[src/rtl/mux21_pkg.sv]
// Shared definitions for the MUX21 sequencer: FSM encoding, word size and
// the round-robin winner rule used at every arbitration point.
package mux21_pkg;

  typedef enum logic [1:0] {
    ST_IDLE   = 2'd0,
    ST_GAP    = 2'd1,
    ST_ACTIVE = 2'd2
  } state_t;

  localparam int BITS_PER_WORD = 8;

  // A lone requester wins; with both requesting, the channel not served last wins.
  function automatic logic pick_winner(input logic [1:0] req, input logic last_served);
    logic win;
    win = last_served;
    case (req)
      2'b01:   win = 1'b0;
      2'b10:   win = 1'b1;
      2'b11:   win = ~last_served;
      default: win = last_served;
    endcase
    return win;
  endfunction

endpackage

[src/rtl/mux21_seq_if.sv]
// Request/grant and MUX21 cell control bundle between the requesters and the sequencer.
interface mux21_seq_if;
  import mux21_pkg::*;

  logic [1:0]               req;
  logic [1:0]               gnt;
  logic                     s;
  logic                     en_b;
  logic                     y_in;
  logic [BITS_PER_WORD-1:0] dout;
  logic                     dout_valid;
  logic                     dout_src;

  modport master (
    output req, y_in,
    input  gnt, s, en_b, dout, dout_valid, dout_src
  );

  modport slave (
    input  req, y_in,
    output gnt, s, en_b, dout, dout_valid, dout_src
  );

endinterface

[src/rtl/mux21_cap.sv]
// Serial-to-parallel capture of the MUX21 Y output: MSB-first shift register,
// bit counter and a one-cycle valid pulse per completed word.
module mux21_cap
  import mux21_pkg::*;
(
  input  logic                     clk,
  input  logic                     rst_n,
  input  logic                     sample,
  input  logic                     y_in,
  input  logic                     src,
  output logic                     word_done,
  output logic [BITS_PER_WORD-1:0] dout,
  output logic                     dout_valid,
  output logic                     dout_src
);

  logic [BITS_PER_WORD-1:0] shreg;
  logic [2:0]               bit_cnt;

  // High on the edge that takes the last bit of a word.
  assign word_done = sample && (bit_cnt == 3'(BITS_PER_WORD - 1));

  always_ff @(posedge clk or negedge rst_n) begin
    if (!rst_n) begin
      shreg      <= '0;
      bit_cnt    <= '0;
      dout       <= '0;
      dout_valid <= 1'b0;
      dout_src   <= 1'b0;
    end else begin
      dout_valid <= 1'b0;
      if (sample) begin
        shreg   <= {shreg[BITS_PER_WORD-2:0], y_in};
        bit_cnt <= bit_cnt + 3'd1;
        if (word_done) begin
          dout       <= {shreg[BITS_PER_WORD-2:0], y_in};
          dout_src   <= src;
          dout_valid <= 1'b1;
        end
      end
    end
  end

endmodule

[src/rtl/mux21_seq.sv]
// Two-channel sequencer for a MUX21 cell: round-robin arbitration with a
// break-before-make gap ahead of every grant and serial capture of Y.
module mux21_seq
  import mux21_pkg::*;
#(
  parameter int GAP   = 1,
  parameter int WORDS = 1
) (
  input  logic       clk,
  input  logic       rst_n,
  mux21_seq_if.slave bus
);

  localparam logic [3:0] GAP_LOAD  = 4'(GAP);
  localparam logic [3:0] LAST_WORD = 4'(WORDS - 1);

  state_t     state;
  logic       s;
  logic       en_b;
  logic [1:0] gnt;
  logic       last_served;
  logic [3:0] gap_cnt;
  logic [3:0] word_cnt;
  logic       sample;
  logic       word_done;

  assign sample   = (state == ST_ACTIVE);
  assign bus.s    = s;
  assign bus.en_b = en_b;
  assign bus.gnt  = gnt;

  // s is only ever loaded together with en_b going or staying high, so it
  // settles during the gap before the cell is enabled again.
  always_ff @(posedge clk or negedge rst_n) begin
    if (!rst_n) begin
      state       <= ST_IDLE;
      s           <= 1'b0;
      en_b        <= 1'b1;
      gnt         <= 2'b00;
      last_served <= 1'b1;
      gap_cnt     <= '0;
      word_cnt    <= '0;
    end else begin
      case (state)
        ST_IDLE: begin
          if (bus.req != 2'b00) begin
            s       <= pick_winner(bus.req, last_served);
            gap_cnt <= GAP_LOAD;
            state   <= ST_GAP;
          end
        end
        ST_GAP: begin
          if (gap_cnt == 4'd1) begin
            gap_cnt  <= '0;
            word_cnt <= '0;
            en_b     <= 1'b0;
            gnt      <= s ? 2'b10 : 2'b01;
            state    <= ST_ACTIVE;
          end else begin
            gap_cnt <= gap_cnt - 4'd1;
          end
        end
        ST_ACTIVE: begin
          if (word_done) begin
            if (word_cnt == LAST_WORD) begin
              last_served <= s;
              en_b        <= 1'b1;
              gnt         <= 2'b00;
              word_cnt    <= '0;
              if (bus.req != 2'b00) begin
                s       <= pick_winner(bus.req, s);
                gap_cnt <= GAP_LOAD;
                state   <= ST_GAP;
              end else begin
                state <= ST_IDLE;
              end
            end else begin
              word_cnt <= word_cnt + 4'd1;
            end
          end
        end
        default: state <= ST_IDLE;
      endcase
    end
  end

  mux21_cap u_cap (
    .clk        (clk),
    .rst_n      (rst_n),
    .sample     (sample),
    .y_in       (bus.y_in),
    .src        (s),
    .word_done  (word_done),
    .dout       (bus.dout),
    .dout_valid (bus.dout_valid),
    .dout_src   (bus.dout_src)
  );

endmodule

[src/flat_wrapper.sv]
// flat-port wrapper written by rule: the top's interface ports become plain ports
module mux21_seq_flat import mux21_pkg::*;
#(
  parameter int GAP   = 1,
  parameter int WORDS = 1
)
  (clk, rst_n, bus_req, bus_y_in, bus_gnt, bus_s, bus_en_b, bus_dout, bus_dout_valid, bus_dout_src);
  mux21_seq_if bus_i ();
  input  logic clk;
  input  logic rst_n;
  input wire logic [$bits(bus_i.req)-1:0] bus_req;
  input wire logic [$bits(bus_i.y_in)-1:0] bus_y_in;
  output wire logic [$bits(bus_i.gnt)-1:0] bus_gnt;
  output wire logic [$bits(bus_i.s)-1:0] bus_s;
  output wire logic [$bits(bus_i.en_b)-1:0] bus_en_b;
  output wire logic [$bits(bus_i.dout)-1:0] bus_dout;
  output wire logic [$bits(bus_i.dout_valid)-1:0] bus_dout_valid;
  output wire logic [$bits(bus_i.dout_src)-1:0] bus_dout_src;
  assign bus_i.req = bus_req;
  assign bus_i.y_in = bus_y_in;
  assign bus_gnt = bus_i.gnt;
  assign bus_s = bus_i.s;
  assign bus_en_b = bus_i.en_b;
  assign bus_dout = bus_i.dout;
  assign bus_dout_valid = bus_i.dout_valid;
  assign bus_dout_src = bus_i.dout_src;
  mux21_seq #(.GAP(GAP), .WORDS(WORDS)) u_core (.clk(clk), .rst_n(rst_n), .bus(bus_i));
endmodule
[config.mk]
export PLATFORM = asap7
export DESIGN_NAME = mux21_seq_flat
export DESIGN_NICKNAME = d
export VERILOG_FILES = /design/src/rtl/mux21_pkg.sv /design/src/rtl/mux21_seq_if.sv /design/src/rtl/mux21_cap.sv /design/src/rtl/mux21_seq.sv /design/src/flat_wrapper.sv
export SDC_FILE = /design/constraint.sdc
export NUM_CORES = 1
export LEC_CHECK = 0
export BUFFER_PORTS_ARGS = -buffer_cell BUFx2_ASAP7_75t_R
export CAP_MARGIN = 20
export CORE_UTILIZATION = 63
export CORNER = BC
export DETAILED_ROUTE_END_ITERATION = 10
export PLACE_DENSITY = 0.86
export SLEW_MARGIN = 20
export SYNTH_ARGS = -nofsm -noshare
export SYNTH_HDL_FRONTEND = slang
export SYNTH_SLANG_ARGS = --single-unit
[constraint.sdc]
# times in ps, capacitances in fF
create_clock -name clk -period 399 [get_ports clk]
set_input_delay 59.85 -clock clk [delete_from_list [all_inputs] [get_ports clk]]
set_output_delay 59.85 -clock clk [all_outputs]
set_load 1 [all_outputs]
# == After elaboration in Yosys (flattened, before gate mapping) ==
# Cells that the tools add are included.
# totals
reg_bits,35
latchBits,0
ramBits,0
romBits,0
inputBits,5
out_inout_bits,14
elab_cells,77
n_memories,0
# classes
n_addsub,3
n_mul,0
n_div,0
n_lt_le_gt_ge,0
n_eq_ne,13
n_shift,0
n_mux,33
bitwise_logic,2
reduce_logical,14
# ops
operator,n
$mux 4,7
$mux 2,8
$pmux 4 s3,1
$mux 1,10
$ne 2x1->1 const B,5
$reduce_and 3->1,3
$pmux 4 s2,1
$reduce_and 4->1,2
$eq 2x2->1 const B,3
$pmux 1 s3,2
$pmux 2 s3,1
$reduce_and 6->1,1
$reduce_bool 2->1,3
$add 4x1->4 const B,1
$eq 2x1->1 const B,2
$eq 4x1->1 const B,1
$logic_not 4->1,1
$ne 4x1->1 const B,1
$pmux 1 s2,2
$pmux 2 s2,1
$sub 4x1->4 const B,1
$add 3x1->3 const B,1
$eq 3x3->1 const B,1
$reduce_bool 3->1,1
other kinds (4),5

# == Longest topological paths before layout ==
# Gate-level depths: netlist (run 1).
# logic_depth
word_depth,6
ltp_mapped,7
mapped_depth_nobuf,5

# == Modules after synthesis ==
# From an unflattened synthesis (run 1), not the netlist that was laid out.
# hier_totals
hier_cells,179
hier_area_um2,25.880
# by_module_without_submodules
mod,instances,cells_per_inst,area_per_inst_um2,seq_area_each_um2
mux21_cap,1,87,13.224,7.582
mux21_seq,1,92,12.655,5.686

# == Least setup slack after synthesis (run 1) ==
# Ideal clock, no wire load.
# synth_path
path_kind,register to register
from,reg u_core.state[0]
to,reg u_core.word_cnt[1]
setup_time_ps,14.6
arrival_time_ps,169.5
required_time_ps,384.4
path_slack_ps,214.8
path_stages_with_launch,8
n_path_buf,2
synth_period_minus_slack_ps,184.2
cell_sequence,DFFASRHQNx1 BUFx6f INVx4 OR5x2 INVx4 BUFx6f AND3x1 AO21x2
# synth_via
elab_chain_cells,4
word_cells_on_any_way,8
cone_classes,eq/ne: 4; mux: 1; reduce/logical: 3
# synth_lines
item,line_no,rtl
start: declaration,mux21_seq.sv:17,state_t state;
start signal: assignment,mux21_seq.sv:36,state <= ST_IDLE;
start signal: assignment,mux21_seq.sv:49,state <= ST_GAP;
start signal: assignment,mux21_seq.sv:58,state <= ST_ACTIVE;
$eq 2x2->1,"mux21_seq.sv:27, mux21_seq.sv:44",
$logic_and 1x1->1,mux21_cap.sv:21,assign word_done = sample && (bit_cnt == 3'(BITS_PER_WORD - 1));
$ne 2x1->1 (no source line),-,
$reduce_and 3->1 (no source line),-,
end signal: assignment,mux21_seq.sv:78,word_cnt <= word_cnt + 4'd1;
end: declaration,mux21_seq.sv:23,logic [3:0] word_cnt;
# Parallel ways exist; a longest one is shown, timed or not.
# A chain may end at the register's enable or synchronous reset.

# == Worst setup path in the final report (run 1) ==
# layout_path
from,reg u_core.state[0]
to,reg u_core.word_cnt[0]
# The elaborated chain is that of the path after synthesis.

==> run metrics, run 1 <==
via count=1549; first-pass detailed-route iteration total=3; Synth Register Bits=35; Slew HR=63.73%; Reg power frac=~45%; post-synth cell types=32; die height=about 8.3 um; Post-DP HPWL=approximately 280 um; RSZ-0062 raised after global routing=no; switching power total=209.8 uW; worst path bufs/invs=2; cell area after synthesis=24.61 um^2; status=finished, final reports clean; Placeable Area=36.89 um^2; GRT overflow=0; combinational power share=39.5%; # fillers=roughly 190; Max Clk Rate=4.241 GHz; Final period util=between 50% and 60%; initial core utilization=66.72%; vias in the first global route=between 1000 and 1500; cts repair resizes=0; Min-Delay Path Class=in2reg; M3 wire length=roughly 190 um; DRT iter0 DRCs=82; Avg Inst Size Synth=approximately 0.16 um^2; CP top delay family=flip-flops; CTS Buf Count=5; Max clock buf depth=2; I/O pin count=19; crit-path cells=INVx4, OR5x2, INVx4, AND3x1, OR2x2; CP Class=reg2reg; Max-Cap Viols=0; remaining antenna violation count=0; Final Wtd Congestion=around 0.50; Slew Limit Fails=0; clk slew on worst S/H paths=22 ps; routed len/inst=1.461 um; largest net degree at the start of global routing=36; total routed wirelength=roughly 370 um; post-CTS setup repair buffer count=0; Setup TNS=0 ps; Post-Syn Instances=158; fin crit period=235.8 ps; P&R area growth vs syn=17.59%; P per Cell Area=slightly below 20000 nW/um^2; Worst setup EP type=register; CP dominant cell by count=INVx4; clk sinks=35; DR vias/cell=approximately 6.1; Sequential cell area=13.27 um^2; Arr. time, crit path=261 ps; DR WL M4=around 40 um; Die Wd=between 8 and 9 um; clock share of power=~16%; GRT Total Usage=7.582%; peak supply drop=6.783 mV; htree depth=2; Fin. Hold Viols=0; yosys warns=1; Int Pwr=348.6 uW; Final Non-Filler Cells=around 260; Startpoint Class=register; first-pass GRT wire length=648 um; Largest stage delay, worst path=91 ps; DR DRC count=0; CTS Hold Bufs=0; Clk Latency, worst-skew pair=approximately 37 ps; CTS Root Cell=BUFx2; Port Buffers=18; Placed Cells=249; register area share after synthesis=53.91%; clock skew=~3.1 ps; crit path max-delay cell type=DFFASRHQNx1; antenna diode count=0; area occupied by multi-input gates=9.550 um^2; Final setup viols=0; CTS tree=built; fin util=about four fifths; Sw Share=between 30% and 40%; most frequent cells in the layout=DFFASRHQNx1, TIEHIx1, INVx1; share of layout cells above drive strength 1=26.89%; post-route M2 wirelength=roughly 140 um; number of cell rows=22; CP required=425 ps; nets=217; crit path max fanout=22; Leak=roughly 0.013 uW; die area=approximately 70 um^2; Slew @ Worst Pin=116.0 ps
==> cells in the mapped netlist, drive strengths merged <==
master | number | area [um^2]
OA21 | 11 | 1.123
AO22 | 2 | 0.2916
AOI211 | 1 | 0.1750
OR2 | 3 | 0.2624
NAND2 | 12 | 1.050
AND5 | 1 | 0.1166
BUF | 5 | 0.5249
XNOR2 | 3 | 0.4811
INV | 26 | 1.225
AND3 | 10 | 0.8748
NOR3 | 1 | 0.1604
OR4 | 1 | 0.1021
OA211 | 2 | 0.2333
OAI21 | 2 | 0.2333
AO32 | 3 | 0.3499
TIEHI | 1 | 0.04374
OR3 | 6 | 0.5249
OR5 | 2 | 0.2479
AOI22 | 2 | 0.2916
NOR2 | 3 | 0.2624
AND4 | 1 | 0.1021
DFFASRHQN | 35 | 13.27
XOR2 | 2 | 0.3208
OAI22 | 1 | 0.1458
AO21 | 8 | 0.7144
AND2 | 5 | 0.4374
AOI21 | 9 | 1.050
==> final timing paths <==
path | start | end | slack, ps | depth (start not counted)
min in group asynchronous | rst_n | u_core.u_cap.shreg[4] | 38 | 1
hold / removal | bus_y_in | u_core.u_cap.shreg[0] | 34 | 2
max in group asynchronous | rst_n | u_core.bus.en_b | 313 | 1
hold reg to reg | u_core.gap_cnt[3] | u_core.gap_cnt[3] | 40 | 1
setup reg to reg | u_core.state[0] | u_core.word_cnt[0] | 163 | 5
setup / recovery | u_core.state[0] | u_core.word_cnt[0] | 163 | 5
==> metrics by stage <==
step | setup slack, ps | power, uW | instance area (um^2) | hold WS [ps]
6_report | 163.2 | 558.4 | 28.94 | 34.08
5_1_grt | 155.6 | 577.6 | 28.94 | 32.34
4_1_cts | 163.2 | 560.8 | 28.94 | 33.63
3_5_place_dp | 166.1 | 476.7 | 28.17 | 38.79
3_3_place_gp | 171.2 | 470.4 | 28.17 | 38.91
2_1_floorplan | 214.8 | 437.3 | 26.10 | 34.06
==> registers in the layout, indices dropped and copies added, names as in the netlist <==
register / count
u_core.bus.en_b: 1
u_core.bus.gnt: 2
u_core.bus.s: 1
u_core.gap_cnt: 4
u_core.last_served: 1
u_core.state: 2
u_core.u_cap.bit_cnt: 3
u_core.u_cap.dout: 8
u_core.u_cap.dout_src: 1
u_core.u_cap.dout_valid: 1
u_core.u_cap.shreg: 7
u_core.word_cnt: 4
==> layer usage <==
| layer | track usage [%] | share of wire [%] | vias to the layer above |
|---|---|---|---|
| M1 | - | - | 598 |
| M2 | 17.51 | 36 | 857 |
| M3 | 13.97 | 50 | 81 |
| M4 | 2.826 | 11 | 13 |
| M5 | 3.286 | 3.2 | 0 |
| M6 | 0 | 0 | 0 |
| M7 | 0 | 0 | - |
==> layout make-up <==
cell class,count,share of cell area [%]
flip-flops and latches,35,45.84
multi-input cells,91,33.00
tie cells,35,5.290
repair buffers,18,4.534
well taps,44,4.433
inverters,26,4.232
clock buffers,7,2.670
==> power groups by stage <==
stage               Sequential (uW)  Clock (uW)  Combinational, uW
detailed placement              256           0                221
floorplan                       238           0                199
finish                          251        86.4                221
global placement                254           0                217
global route                    255        91.7                231
CTS                             251        87.5                222
==> cell families after synthesis <==
group,Yosys count,share of synthesized area (%)
simple gates,45,16.82
compound gates,41,18.72
flops,35,53.91
buf+inv,31,7.109
xor+xnor,5,3.258
other cells,1,0.1777
Power figures use the tool's default switching activity.
==> inputs of run 2 (changes only) <==
--- a/config.mk
+++ b/config.mk
@@ -7,10 +7,10 @@
 export LEC_CHECK = 0
 export BUFFER_PORTS_ARGS = -buffer_cell BUFx2_ASAP7_75t_R
 export CAP_MARGIN = 20
-export CORE_UTILIZATION = 63
+export CORE_UTILIZATION = 53
 export CORNER = BC
 export DETAILED_ROUTE_END_ITERATION = 10
-export PLACE_DENSITY = 0.86
+export PLACE_DENSITY = 0.77
 export SLEW_MARGIN = 20
 export SYNTH_ARGS = -nofsm -noshare
 export SYNTH_HDL_FRONTEND = slang
==> constraint.sdc (replaced) <==
# times in ps, capacitances in fF
create_clock -name clk -period 215 [get_ports clk]
set_input_delay 32.25 -clock clk [delete_from_list [all_inputs] [get_ports clk]]
set_output_delay 32.25 -clock clk [all_outputs]
set_load 1 [all_outputs]
==> run 2 against run 1 <==
Cell count is 3.9% higher. Clock power is 140% higher. Sequential power is 79% higher. Hold slack worse by 27 ps.
==> run metrics, run 2 (synthesized netlist as in run 1, its figures left out) <==
Startpoint Class=register (unchanged); number of cell rows=24 (was 22); Final setup viols=0 (unchanged); Clk Latency, worst-skew pair=37 ps (about the same); Slew @ Worst Pin=63.98 ps (was 116.0 ps); vias in the first global route=1464 (was 1465); clk sinks=35 (unchanged); die area=77.69 um^2 (was 68.06 um^2); share of layout cells above drive strength 1=28.90% (was 26.89%); Slew Limit Fails=0 (unchanged); CP required=240 ps (was 425 ps); P&R area growth vs syn=20.97% (was 17.59%); remaining antenna violation count=0 (unchanged); I/O pin count=19 (unchanged); total routed wirelength=391 um (was 374 um); Min-Delay Path Class=in2reg (unchanged); CTS Hold Bufs=0 (unchanged); clk slew on worst S/H paths=23 ps (was 22 ps); Setup TNS=0 ps (unchanged); CTS Buf Count=5 (unchanged); RSZ-0062 raised after global routing=no (unchanged); fin crit period=189.2 ps (was 235.8 ps); Die Wd=8.814 um (was 8.250 um); Port Buffers=18 (unchanged); max reg flops=8 (unchanged); peak supply drop=7.256 mV (was 6.783 mV); P per Cell Area=37000 nW/um^2 (was 19290 nW/um^2); Max-Cap Viols=0 (unchanged); CP Class=reg2reg (unchanged); status=finished, final reports clean (unchanged); routed len/inst=1.470 um (was 1.461 um); Final period util=87.99% (was 59.10%); Max Clk Rate=5.286 GHz (was 4.241 GHz); Leak=0.01405 uW (was 0.01342 uW); Arr. time, crit path=215 ps (was 261 ps); GRT Total Usage=6.741% (was 7.582%); antenna diode count=0 (unchanged); post-CTS setup repair buffer count=0 (unchanged); CTS Root Cell=BUFx2 (unchanged); DR DRC count=0 (unchanged); # fillers=221 (was 186); largest net degree at the start of global routing=23 (was 36); Fin. Hold Viols=0 (unchanged); Placeable Area=43.74 um^2 (was 36.89 um^2); htree depth=2 (unchanged); nets=222 (was 217); clock skew=3.008 ps (was 3.149 ps); DR vias/cell=5.974 (was 6.051); most frequent cells in the layout=DFFASRHQNx1, TIEHIx1, INVx1, BUFx2, NAND2x1 (was DFFASRHQNx1, TIEHIx1, INVx1); Max clock buf depth=2 (unchanged); Largest Register=u_core.u_cap.dout (unchanged); Worst setup EP type=register (unchanged); GRT overflow=0 (unchanged); via count=1589 (was 1549); first-pass GRT wire length=675 um (was 648 um); Slew HR=80.01% (was 63.73%); initial core utilization=56.27% (was 66.72%); die height=8.814 um (was 8.250 um); cts repair resizes=0 (unchanged); crit path max fanout=22 (unchanged); DRT iter0 DRCs=54 (was 82); CTS tree=built (unchanged); first-pass detailed-route iteration total=4 (was 3); Final Wtd Congestion=0.5096 (was 0.4988); Post-DP HPWL=296.7 um (was 281.4 um); largest registers=u_core.u_cap.dout: 8 flops, u_core.u_cap.shreg: 7 flops (unchanged); WHS=7.550 ps (was 34.08 ps)
[run 2: cell types whose count changed in the layout (fill, tap and decap cells not counted)]
cell	previous run	this run
BUFx12	1	3
BUFx2	23	24
BUFx3	0	4
BUFx8	1	0
[run 2: area by class of cell]
| type | count | area (um^2) | share of cell area, % |
|---|---|---|---|
| Clock buffer | 8 | 1.064 | 3.575 |
| Inverter | 26 | 1.225 | 4.114 |
| Multi-Input combinational cell | 91 | 9.550 | 32.08 |
| Sequential cell | 35 | 13.27 | 44.56 |
| Tap cell | 48 | 1.400 | 4.701 |
| Tie cell | 35 | 1.531 | 5.142 |
| Timing Repair Buffer | 23 | 1.735 | 5.828 |
[run 2: path summary, 6_finish.rpt]
check | start | end | slack (ps) | cells after the start
max in group asynchronous | rst_n | u_core.u_cap.shreg[2] | 151 | 3
min in group asynchronous | rst_n | u_core.bus.gnt[0] | 10 | 2
hold reg to reg | u_core.gap_cnt[3] | u_core.gap_cnt[3] | 39 | 1
setup / recovery | u_core.state[1] | u_core.word_cnt[0] | 26 | 4
hold / removal | bus_y_in | u_core.u_cap.shreg[0] | 8 | 2
setup reg to reg | u_core.state[1] | u_core.word_cnt[0] | 26 | 4
[run 2: worst max-delay path: stages (launching register included)]
cell	delay, ps
DFFASRHQNx1	61
OR5x2	54
INVx4	24
AND3x1	22
OR2x2	14
[run 2: per-stage QoR]
step	area [um^2]	total power, uW	setup WS, ps	util, %	cells
3_3_place_gp	28.64	890.9	30.91	65.47	257
5_1_grt	29.77	1140	19.80	68.07	266
4_1_cts	29.70	1105	25.64	67.90	265
2_1_floorplan	26.10	811.6	30.85	-	192
6_report	29.77	1102	25.81	68.07	266
3_5_place_dp	28.64	900.9	30.84	65.47	257
[run 2: where the power goes]
| group | total [uW] | leakage [uW] | internal [uW] | switching, uW |
|---|---|---|---|---|
| registers | 449 | 0.00386 | 354 | 94.7 |
| clock network | 207 | 0.000902 | 125 | 81.7 |
| logic | 446 | 0.00929 | 221 | 225 |
[run 2: routing by layer]
layer | GRT usage, % | routed length (um) | up-vias | part of all wire [%]
M4 | 2.076 | 36 | 9 | 9.2
M3 | 12.95 | 195 | 92 | 50
M7 | 0 | 0 | - | 0
M1 | - | - | 609 | -
M2 | 16.26 | 150 | 879 | 38
M5 | 1.726 | 8 | 0 | 2.0
M6 | 0 | 0 | 0 | 0
==> inputs of run 3 (changes only) <==
--- a/config.mk
+++ b/config.mk
@@ -7,10 +7,12 @@
 export LEC_CHECK = 0
 export BUFFER_PORTS_ARGS = -buffer_cell BUFx2_ASAP7_75t_R
 export CAP_MARGIN = 20
-export CORE_UTILIZATION = 53
+export CELL_PAD_IN_SITES_DETAIL_PLACEMENT = 0
+export CELL_PAD_IN_SITES_GLOBAL_PLACEMENT = 2
+export CORE_UTILIZATION = 37
 export CORNER = BC
 export DETAILED_ROUTE_END_ITERATION = 10
-export PLACE_DENSITY = 0.77
+export PLACE_DENSITY_LB_ADDON = 0.1
 export SLEW_MARGIN = 20
 export SYNTH_ARGS = -nofsm -noshare
 export SYNTH_HDL_FRONTEND = slang
==> run 3 against run 2 <==
Clock skew up 1.1 ps. Register-to-register slack lost 4 ps. Flip-flop and latch count is the same. Hold slack got worse by 2.9 ps. Non-clock buffer count down 3. Core utilization fell by 21 points. Sequential power hardly changed. Die area grew 33%.
==> run metrics, run 3 (synthesized netlist as in run 1, its figures left out) <==
status=finished, final reports clean (unchanged); pre-CTS setup slack=29.19 ps (was 30.84 ps); peak supply drop=7.228 mV (was 7.256 mV); Post-DP HPWL=291.9 um (was 296.7 um); share of layout cells above drive strength 1=27.91% (was 28.90%); Area after DPL=28.81 um^2 (was 28.64 um^2); DR vias/cell=5.853 (was 5.974); DRT iter0 DRCs=22 (was 54); Placeable Area=63.42 um^2 (was 43.74 um^2); fin util=46.69% (was 68.07%); largest registers=u_core.u_cap.dout: 8 flops, u_core.u_cap.shreg: 7 flops (unchanged); max reg flops=8 (unchanged); clk slew on worst S/H paths=26 ps (was 23 ps); initial core utilization=38.80% (was 56.27%); Largest stage delay, worst path=55 ps (was 61 ps); clk sinks=35 (unchanged); setup slack after layout=21.86 ps (was 25.81 ps); GRT Total Usage=5.180% (was 6.741%); P&R area growth vs syn=20.32% (was 20.97%); DR WL M4=31 um (was 36 um); DR DRC count=0 (unchanged); first-pass detailed-route iteration total=3 (was 4); Final period util=89.83% (was 87.99%); Largest Register=u_core.u_cap.dout (unchanged); clock share of power=15.4% (was 18.8%); Slew Limit Fails=0 (unchanged); Max-Cap Viols=0 (unchanged); worst path bufs/invs=0 (was 1); P per Cell Area=35490 nW/um^2 (was 37000 nW/um^2); largest net degree at the start of global routing=36 (was 23); CTS tree=built (unchanged); total power=1051 uW (was 1102 uW); vias in the first global route=1412 (was 1464); Slew @ Worst Pin=115.8 ps (was 63.98 ps); Startpoint Class=register (unchanged); Leak=0.01363 uW (was 0.01405 uW); Int Pwr=649.3 uW (was 699.8 uW); Slew HR=63.82% (was 80.01%); Worst setup EP type=register (unchanged); post-route M2 wirelength=164 um (was 150 um); total routed wirelength=407 um (was 391 um); remaining antenna violation count=0 (unchanged); crit path max-delay cell type=DFFASRHQNx1 (unchanged); CP required=240 ps (about the same); Port Buffers=18 (unchanged); Clk Latency, worst-skew pair=39 ps (was 37 ps); CTS Buf Count=5 (unchanged); Setup TNS=0 ps (unchanged); antenna diode count=0 (unchanged); Arr. time, crit path=218 ps (was 215 ps); Final setup viols=0 (unchanged); CP Class=reg2reg (unchanged); nets=219 (was 222); M3 wire length=199 um (was 195 um); post-CTS setup repair buffer count=0 (unchanged); via count=1598 (was 1589); most frequent cells in the layout=DFFASRHQNx1, TIEHIx1, INVx1 (was DFFASRHQNx1, TIEHIx1, INVx1, BUFx2, NAND2x1); first-pass GRT wire length=664 um (was 675 um); crit path max fanout=5 (was 22); CTS Hold Bufs=0 (unchanged); switching power total=401.5 uW (was 401.9 uW); Final Wtd Congestion=0.5633 (was 0.5096); Reg power frac=42.6% (was 40.7%); RSZ-0062 raised after global routing=no (unchanged); Max Clk Rate=5.177 GHz (was 5.286 GHz); htree depth=2 (unchanged); I/O pin count=19 (unchanged); number of cell rows=29 (was 24); CTS Root Cell=BUFx2 (unchanged); fin crit period=193.1 ps (was 189.2 ps); Max clock buf depth=2 (unchanged); Die Wd=10.16 um (was 8.814 um); die height=10.16 um (was 8.814 um); routed len/inst=1.491 um (was 1.470 um); cts repair resizes=0 (unchanged); final instance area=29.61 um^2 (was 29.77 um^2); clock skew=4.139 ps (was 3.008 ps); combinational power share=42.1% (was 40.5%); Sw Share=38.21% (was 36.48%); die area=103.1 um^2 (was 77.69 um^2); Min-Delay Path Class=in2reg (unchanged); GRT overflow=0 (unchanged); CP top delay family=compound AO/OA/AOI/OAI gates (was simple AND/OR/NAND/NOR gates); crit-path cells=AND4x1, AOI211x1, AOI21x1, OA21x2 (was OR5x2, INVx4, AND3x1, OR2x2); Fin. Hold Viols=0 (unchanged)
==> run 3: cell count changes in the layout (fill, tap and decap cells not counted) <==
cell,change
BUFx12,-3
BUFx3,-3
BUFx8,+2
BUFx2,-1
BUFx6f,+1
INVx4,+1
==> run 3: area by class of cell <==
class                   count  area, um^2
tie cells                  35       1.531
well taps                  58       1.691
flip-flops and latches     35       13.27
clock buffers               7      0.7144
clock inverters             1     0.08748
multi-input cells          91       9.550
fillers                   337       33.81
inverters                  26       1.225
repair buffers             20       1.545
==> run 3: power groups by stage <==
stage	sequential [uW]	clock, uW	combinational (uW)
4_1_cts	449	165	446
3_3_place_gp	455	0	442
5_1_grt	455	172	466
6_report	447	161	442
2_1_floorplan	442	0	370
3_5_place_dp	456	0	444
==> run 3: final timing paths <==
check	startpoint	slack [ps]	endpoint	depth (start not counted)
max	u_core.word_cnt[0]	22	u_core.gap_cnt[0]	4
min	bus_y_in	5	u_core.u_cap.shreg[0]	2
max reg2reg	u_core.word_cnt[0]	22	u_core.gap_cnt[0]	4
min reg2reg	u_core.gap_cnt[3]	40	u_core.gap_cnt[3]	1
max in group asynchronous	rst_n	157	u_core.bus.en_b	1
min in group asynchronous	rst_n	10	u_core.u_cap.dout_src	1
==> run 3: metal layers <==
metal  GRT usage (%)  vias to the layer above  part of all wire [%]
M1                 -                      603                     -
M7                 0                        -                     0
M3             9.721                       60                    49
M2             11.69                      920                    40
M5             1.889                        0                   2.9
M6                 0                        0                     0
M4             2.216                       15                   7.6
==> run 3: stage by stage <==
stage,instances,hold slack [ps]
after floorplan,192,6.458
after detailed placement,265,39.60
after global routing,273,2.457
after CTS,273,4.068
final,273,4.636
after global placement,265,38.53
==> run 3: worst register-to-register path, stage delays in order (launching register included) <==
cell and delay [ps]:
DFFASRHQNx1 55, AND4x1 37, AOI211x1 33, AOI21x1 32, OA21x2 22
